--- config.mk ---
export PLATFORM = asap7
export DESIGN_NAME = bi_mem_tp_wm_clr
export DESIGN_NICKNAME = d
export VERILOG_FILES = /design/src/rtl/bi_mem_tp_wm_clr.sv
export SDC_FILE = /design/constraint.sdc
export NUM_CORES = 2
export LEC_CHECK = 0
export ABC_AREA = 0
export BUFFER_PORTS_ARGS = -buffer_cell BUFx4_ASAP7_75t_R
export CELL_PAD_IN_SITES_DETAIL_PLACEMENT = 0
export CELL_PAD_IN_SITES_GLOBAL_PLACEMENT = 1
export CORE_ASPECT_RATIO = 1.1
export CORE_UTILIZATION = 47
export CORNER = TC
export CTS_CLUSTER_SIZE = 30
export DETAILED_ROUTE_END_ITERATION = 10
export HOLD_SLACK_MARGIN = 8.0
export PLACE_DENSITY_LB_ADDON = 0.1
export SETUP_SLACK_MARGIN = 20.0
export SYNTH_ARGS = -nofsm -noshare
export SYNTH_HDL_FRONTEND = slang
export SYNTH_SLANG_ARGS = --single-unit
--- constraint.sdc ---
# times in ps, capacitances in fF
create_clock -name clk_i -period 430 [get_ports clk_i]
set_clock_uncertainty 5 [all_clocks]
set_input_delay 107.5 -clock clk_i [delete_from_list [all_inputs] [get_ports clk_i]]
set_output_delay 107.5 -clock clk_i [all_outputs]
set_load 1 [all_outputs]
--- src/rtl/bi_mem_tp_wm_clr.sv ---
`default_nettype none
// ============================================================================
// Module   : bi_mem_tp_wm_clr
// Purpose  : Single-clock 1R/1W memory with per-lane write mask, a valid-
//            qualified read pipeline (READ_LAT = 1 or 2) and a hardware clear
//            sequencer that sweeps CLEAR_VALUE into every entry after reset
//            and on request.
// Options  : define BI_MEM_TP_WM_CLR_BYPASS_EN to forward a same-cycle masked
//            write into a read of the same address.
// Revision : 1.0 - initial release
// ============================================================================
module bi_mem_tp_wm_clr #(
    parameter int               WIDTH       = 32,
    parameter int               HEIGHT      = 64,
    parameter int               MASK        = 4,
    parameter int               READ_LAT    = 1,
    parameter logic [WIDTH-1:0] CLEAR_VALUE = '0
) (
    input  logic                      clk_i,
    input  logic                      rst_i,
    input  logic                      clearReq_i,
    output logic                      busy_o,
    input  logic                      readEnable_i,
    input  logic [$clog2(HEIGHT)-1:0] readAddr_i,
    output logic [WIDTH-1:0]          readData_o,
    output logic                      readValid_o,
    input  logic                      writeEnable_i,
    input  logic [MASK-1:0]           writeMask_i,
    input  logic [$clog2(HEIGHT)-1:0] writeAddr_i,
    input  logic [WIDTH-1:0]          writeData_i
);

    localparam int ADDR_W = $clog2(HEIGHT);
    localparam int LANE_W = WIDTH / MASK;

    localparam logic [0:0] ST_CLEAR = 1'b0;
    localparam logic [0:0] ST_READY = 1'b1;

    logic [0:0]        state;
    logic [0:0]        state_nxt;
    logic [ADDR_W-1:0] clr_cnt;
    logic [ADDR_W-1:0] clr_cnt_nxt;

    logic              clr_we;
    logic              rd_accept;
    logic              wr_accept;
    logic              rd_in_range;
    logic              wr_in_range;
    logic [WIDTH-1:0]  rd_word;

    logic [WIDTH-1:0]  mem [HEIGHT];

    // Non-power-of-two depths leave a hole at the top of the address space.
    assign rd_in_range = ({1'b0, readAddr_i}  < (ADDR_W+1)'(HEIGHT));
    assign wr_in_range = ({1'b0, writeAddr_i} < (ADDR_W+1)'(HEIGHT));

    // State register and sweep counter.
    always_ff @(posedge clk_i or posedge rst_i) begin
        if (rst_i) begin
            state   <= ST_CLEAR;
            clr_cnt <= '0;
        end else begin
            state   <= state_nxt;
            clr_cnt <= clr_cnt_nxt;
        end
    end

    // Next state: sweep every entry once, then wait for a clear request.
    always_comb begin
        state_nxt   = state;
        clr_cnt_nxt = clr_cnt;
        case (state)
            ST_CLEAR: begin
                if (clr_cnt == ADDR_W'(HEIGHT - 1)) begin
                    state_nxt   = ST_READY;
                    clr_cnt_nxt = '0;
                end else begin
                    clr_cnt_nxt = clr_cnt + ADDR_W'(1);
                end
            end
            ST_READY: begin
                if (clearReq_i) begin
                    state_nxt   = ST_CLEAR;
                    clr_cnt_nxt = '0;
                end
            end
            default: begin
                state_nxt   = ST_CLEAR;
                clr_cnt_nxt = '0;
            end
        endcase
    end

    // Outputs and access qualification; a clear request swallows the
    // read/write presented alongside it.
    always_comb begin
        busy_o    = (state == ST_CLEAR);
        clr_we    = (state == ST_CLEAR);
        rd_accept = (state == ST_READY) && !clearReq_i && readEnable_i;
        wr_accept = (state == ST_READY) && !clearReq_i && writeEnable_i && wr_in_range;
    end

    // Array update: the sweep has priority; otherwise a lane-masked write.
    always_ff @(posedge clk_i) begin
        if (clr_we) begin
            mem[clr_cnt] <= CLEAR_VALUE;
        end else if (wr_accept) begin
            for (int k = 0; k < MASK; k++) begin
                if (writeMask_i[k]) begin
                    mem[writeAddr_i][k*LANE_W +: LANE_W] <= writeData_i[k*LANE_W +: LANE_W];
                end
            end
        end
    end

    // Array sample for an accepted read; out-of-range addresses read as zero.
    always_comb begin
        rd_word = '0;
        if (rd_in_range) begin
            rd_word = mem[readAddr_i];
`ifdef BI_MEM_TP_WM_CLR_BYPASS_EN
            if (wr_accept && (writeAddr_i == readAddr_i)) begin
                for (int k = 0; k < MASK; k++) begin
                    if (writeMask_i[k]) begin
                        rd_word[k*LANE_W +: LANE_W] = writeData_i[k*LANE_W +: LANE_W];
                    end
                end
            end
`else
            // Same-cycle collisions return the pre-write contents.
`endif
        end
    end

    generate
        if (READ_LAT == 2) begin : g_lat2
            logic             s1_valid;
            logic [WIDTH-1:0] s1_data;

            // Two-stage read pipeline; output data holds between pulses.
            always_ff @(posedge clk_i or posedge rst_i) begin
                if (rst_i) begin
                    s1_valid    <= 1'b0;
                    s1_data     <= '0;
                    readValid_o <= 1'b0;
                    readData_o  <= '0;
                end else begin
                    s1_valid    <= rd_accept;
                    if (rd_accept) begin
                        s1_data <= rd_word;
                    end
                    readValid_o <= s1_valid;
                    if (s1_valid) begin
                        readData_o <= s1_data;
                    end
                end
            end
        end else begin : g_lat1
            // Single-stage read pipeline; output data holds between pulses.
            always_ff @(posedge clk_i or posedge rst_i) begin
                if (rst_i) begin
                    readValid_o <= 1'b0;
                    readData_o  <= '0;
                end else begin
                    readValid_o <= rd_accept;
                    if (rd_accept) begin
                        readData_o <= rd_word;
                    end
                end
            end
        end
    endgenerate

endmodule
`default_nettype wire

Word level (Yosys, flattened, before mapping)
Memory sizes are Yosys's and may differ from the RTL's. A register that Yosys moved wholly into a read port is not among the register bits.
Cells that the tools add are included.
- bits in writable memories: 2048
- input bits: 53
- logic and storage cells: 39
- register bits after elaboration: 8
- output and inout port bits: 34
- memories kept: 1
- memories (name ; depth ; width ; read ports ; clocked after Yosys merged registers in ; wr ports ; line ; source):
    mem ; 64 ; 32 ; 1 ; 1 ; 1 ; 51 ; logic [WIDTH-1:0] mem [HEIGHT];
- multiplexer cells: 26
- equal/unequal tests: 2
- bitwise gates (word level): 1
- $add $sub $neg: 1
- reductions and logical operators: 5
- operators by type and width (operator ; number):
    32-bit two-way mux ; 1
    32-bit OR reduction ; 1
    1-bit two-way mux ; 19
    6-bit two-way mux ; 3
    6-bit case mux with 2 select lines ; 1
    6-bit by 1-bit adder with 6-bit output (second input constant) ; 1
    6-bit == test (second input constant) ; 1
    4-bit two-way mux ; 1
    1-bit logical AND ; 3
    2-bit inequality test (second input constant) ; 1
    1-bit case mux with 2 select lines ; 1
    1-bit logical NOT ; 1
    1-bit NOT ; 1

Depth between registers and ports, before layout
- depth in word-level cells: 8
- gate-level depth with buffers: 12
- mapped depth without buffers: 7

Worst setup path before layout
No wires, ideal clock.
- path type: in2reg
- start: in writeMask_i[3]
- end: mem mem[22][14]
- library setup time: 21.3 ps
- arrival time: 408.7 ps
- buffers on the path: 5
- required time: 403.7 ps
- stages: 11
- setup slack: -5.1 ps
- cell sequence: OR4x2 NAND3x2 BUFx12f BUFx12f BUFx6f AO21x1 AND3x1 BUFx3 BUFx4f NAND2x1 OAI21x1
- longest elaborated chain between the ends: 6
- elaborated cells on any way between the ends: 8
- classes of those cells: mux (7); reduce/logical (1)
- RTL lines (element ; line ; source):
    start: declaration ; 28 ; input logic [MASK-1:0] writeMask_i,
    1-bit two-way mux * ; 109 ; if (writeMask_i[k]) begin
    1-bit two-way mux * ; 107 ; end else if (wr_accept) begin
    1-bit two-way mux * ; 105 ; if (clr_we) begin
    1-bit two-way mux (not written as such) * ; 110 ; mem[writeAddr_i][k*LANE_W +: LANE_W] <= writeData_i[k*LANE_W +: LANE_W];
    32-bit OR reduction (no line) * ; -- ;
    32-bit two-way mux (no line) (tied with other cells) ; -- ;
    end: declaration ; 51 ;
Every way passes the cells marked *; elsewhere a longest branch is shown, timed or not.

Worst setup path after layout
- start: reg state
- end: mem mem[4][11]
- longest elaborated chain between the ends: 7
- elaborated cells on any way between the ends: 19
- classes of those cells: mux (16); reduce/logical (3)
- RTL lines (element ; line ; source):
    start: declaration ; 39 ; logic [0:0] state;
    start signal: assignment ; 63 ; state <= state_nxt;
    1-bit logical AND (2 in a row) ; 100 ; wr_accept = (state == ST_READY) && !clearReq_i && writeEnable_i && wr_in_range;
    1-bit two-way mux ; 107 ;
    1-bit two-way mux ; 105 ;
    1-bit two-way mux (not written as such) ; 110 ;
    32-bit OR reduction (no line) ; -- ;
    32-bit two-way mux (no line) (tied with other cells) ; -- ;
Parallel ways exist; a longest one is shown, timed or not.

==> metrics.csv <==
metric,value,unit
"Area growth, synth to finish",7.048,%
Mapped Avg Cell Area,0.1325,µm²
"Seq/Total Area, Yosys",0.3986,
Final Wtd Congestion,0.5917,
gr ovfl total,0,
Total Routing Usage GR,0.1323,
pins over their slew limit,0,
number of nets in the layout,11780,
Final Core Density,0.5063,
drt total wl,40690,µm
pin count of the biggest net entering global routing,56,
worst path required time,533,ps
WP data arrival,532,ps
first-pass GRT wire length,56930,µm
wire per inst,3.260,µm
Cells after Synth,11590,
Max Cap Violations,0,
Seq pwr share,0.453,
Root Driver,BUFx16f,
ys flop type,DFFHQNx1,
CTS Buf Count,120,
final hold slack,34.87,ps
multi-input logic area,756.2,µm²
kind of critical path,flip-flop to flip-flop,
Yosys top cell area share,0.3888,
CTS H-tree lvls,3,
Max Root-Sink Buffers,4,
Rows,221,
status,"finished, final reports clean",
Int Pwr,20.71,mW
Setup crit end kind,flip-flop,
Period minus WS final,428.9,ps
"count leader, synth",NAND2x1,
RSZ-0062 raised after global routing,yes,
adder and majority gate portion of the synthesized area,0,
post-DP HPWL,27960,µm
fillers,16230,
LEAKAGE,1531,nW
core area,3248,µm²
final worst path period share,0.9973,
Sequential Area,612.4,µm²
Net Sw Frac,0.2926,
I/O Pins,87,
VDD IR max,8402,µV
ys async rst share,0.01916,
clock power share,0.190,
via count,104600,
Yosys warning total,1,
M4 wire len,3545,µm
die height,61.96,µm
worst skew pair latency,129,ps
DRT iter0 DRCs,2049,
First-pass DRT Iterations,6,
main area contributors after synthesis,"DFFHQNx1, NAND2x1, OA21x2",
M3 WL,20240,µm
simple-gate share of the synthesized area,0.2214,
maximum clock rate,2.332,GHz
XOR/XNOR Fraction of Synth Area,0.0002088,
"critical path fanouts, max",16,
area of the die,3501,µm²
min-delay worst type,primary input to async pin,
number of synthesized register bits,2088,
synthesized cell area,1536,µm²
I/O Buffers,86,
P_sw,8.568,mW
worst slew pin tran,175.9,ps
# diodes,0,
ratio of cells with drive above 1 in the final layout,0.4050,
Sink Count,2088,
Vias/cell,8.380,
largest family of logic cells by synthesized area,compound AO/OA/AOI/OAI gates,
Post-route DRC,0,
Pwr Density,17810,nW/µm²
Comb pwr share,0.357,
startpoint types,flip-flop,
Yosys top cell by area,DFFHQNx1,
Final setup viols,0,
Netlist cell types,47,
vias in the first global route,89210,
Die Wd,56.51,µm
complex-gate fraction of the synthesized area,0.2594,
M2 Routed Length,16300,µm
Final TNS setup,0,ps
Max-slew headroom,0.4502,
Starting Density,0.4730,
clock-pin slew of the registers on the worst-case setup and hold paths,20,ps
top post-synthesis cells by count,"NAND2x1, DFFHQNx1, OA21x2",
CTS tree,built,
Max Used Layer,M6,
Routed Antenna Nets,0,
Final Hold Viols,0,
[flip-flops by register name (all words and copies together) (netlist names)]
name	count
clr_cnt	6
mem	2048
readData_o	32
readValid_o	1
state	1
[stage by stage]
| step | worst slack [ps] | instance area [µm²] | std cells | power (mW) |
|---|---|---|---|---|
| after global placement | -69.07 | 1560 | 12170 | 23.40 |
| after CTS | 12.32 | 1634 | 12430 | 29.08 |
| after global routing | 0.9082 | 1644 | 12480 | 30.10 |
| after floorplan | 0.6372 | 1558 | 11630 | 22.32 |
| final | 1.142 | 1644 | 12480 | 29.28 |
| after detailed placement | -70.22 | 1560 | 12170 | 23.51 |
[layer usage]
metal	up-vias	track usage
M4	399	0.02788
M1	38710	-
M3	5093	0.2790
M7	-	0
M2	60390	0.3215
M6	0	0
M5	2	0.01330
[cells in the final DEF, fill, tap and decap left out, types with 69 or more instances in the layout]
cell type  instances
OA221x2           69
AND2x2           182
OR3x1            276
NAND2x1         2625
OAI21x1          411
AND3x1           133
OR2x2             75
INVx1            880
NAND2x2          278
BUFx4             82
OA211x2          849
BUFx6f           611
DFFHQNx1        2048
OA21x2          1833
AO21x1           176
BUFx24           130
BUFx3            440
OR4x1            218
[layout make-up]
type,count,share of cell area
Clock buffer,194,0.04019
Multi-Input combinational cell,7382,0.4598
Tie cell,40,0.001064
Timing Repair Buffer,1204,0.08973
Inverter,887,0.02373
Clock inverter,22,0.001277
Tap cell,665,0.01179
Sequential cell,2088,0.3724
[power by group through the flow]
stage / Sequential, mW / Clock (mW) / Combinational (mW)
finish: 13.3 / 5.56 / 10.5
global route: 13.4 / 5.76 / 10.9
CTS: 13.3 / 5.60 / 10.2
detailed placement: 13.5 / 0 / 10.0
global placement: 13.4 / 0 / 9.95
floorplan: 13.3 / 0 / 9.06
[final timing paths]
path,depth (start not counted),end,slack (ps),from
worst max-delay path,12,mem[4][11]$_DFFE_PP_,1,state$_DFF_PP0_
worst min-delay path,4,readData_o[5]$_DFFE_PP0P_,35,rst_i
worst max register to register,12,mem[4][11]$_DFFE_PP_,1,state$_DFF_PP0_
worst min register to register,1,mem[7][14]$_DFFE_PP_,46,mem[7][14]$_DFFE_PP_
max in group asynchronous,5,readData_o[20]$_DFFE_PP0P_,274,rst_i
min in group clk_i,3,mem[0][4]$_DFFE_PP_,37,writeData_i[4]
[logic make-up after synthesis]
| family | Yosys count |
|---|---|
| AND/OR/NAND/NOR | 3835 |
| AO/OA/AOI/OAI | 3543 |
| buffers and inverters | 2124 |
| flip-flops | 2088 |
| XOR/XNOR | 2 |
| other | 1 |
[repair_timing]
item                                    4_1_cts  5_1_grt
hold endpoints to repair                     14        0
resized for setup                            37       81
pin swaps                                    26       27
setup buffers                                28       23
hold buffers                                  3        0
endpoints found under the setup margin      568     1323
cloned                                       11       30
[critical path, cell delays in order, from the launching register on]
cell and delay [ps]:
DFFASRHQNx1 76, NOR2x2 25, BUFx6f 23, NAND3x2 19, BUFx3 28, BUFx6f 16, BUFx3 28, AO211x2 33
BUFx6f 23, OR4x1 43, BUFx6f 27, NAND2x1 18, OA21x2 23
Power figures use the tool's default switching activity.
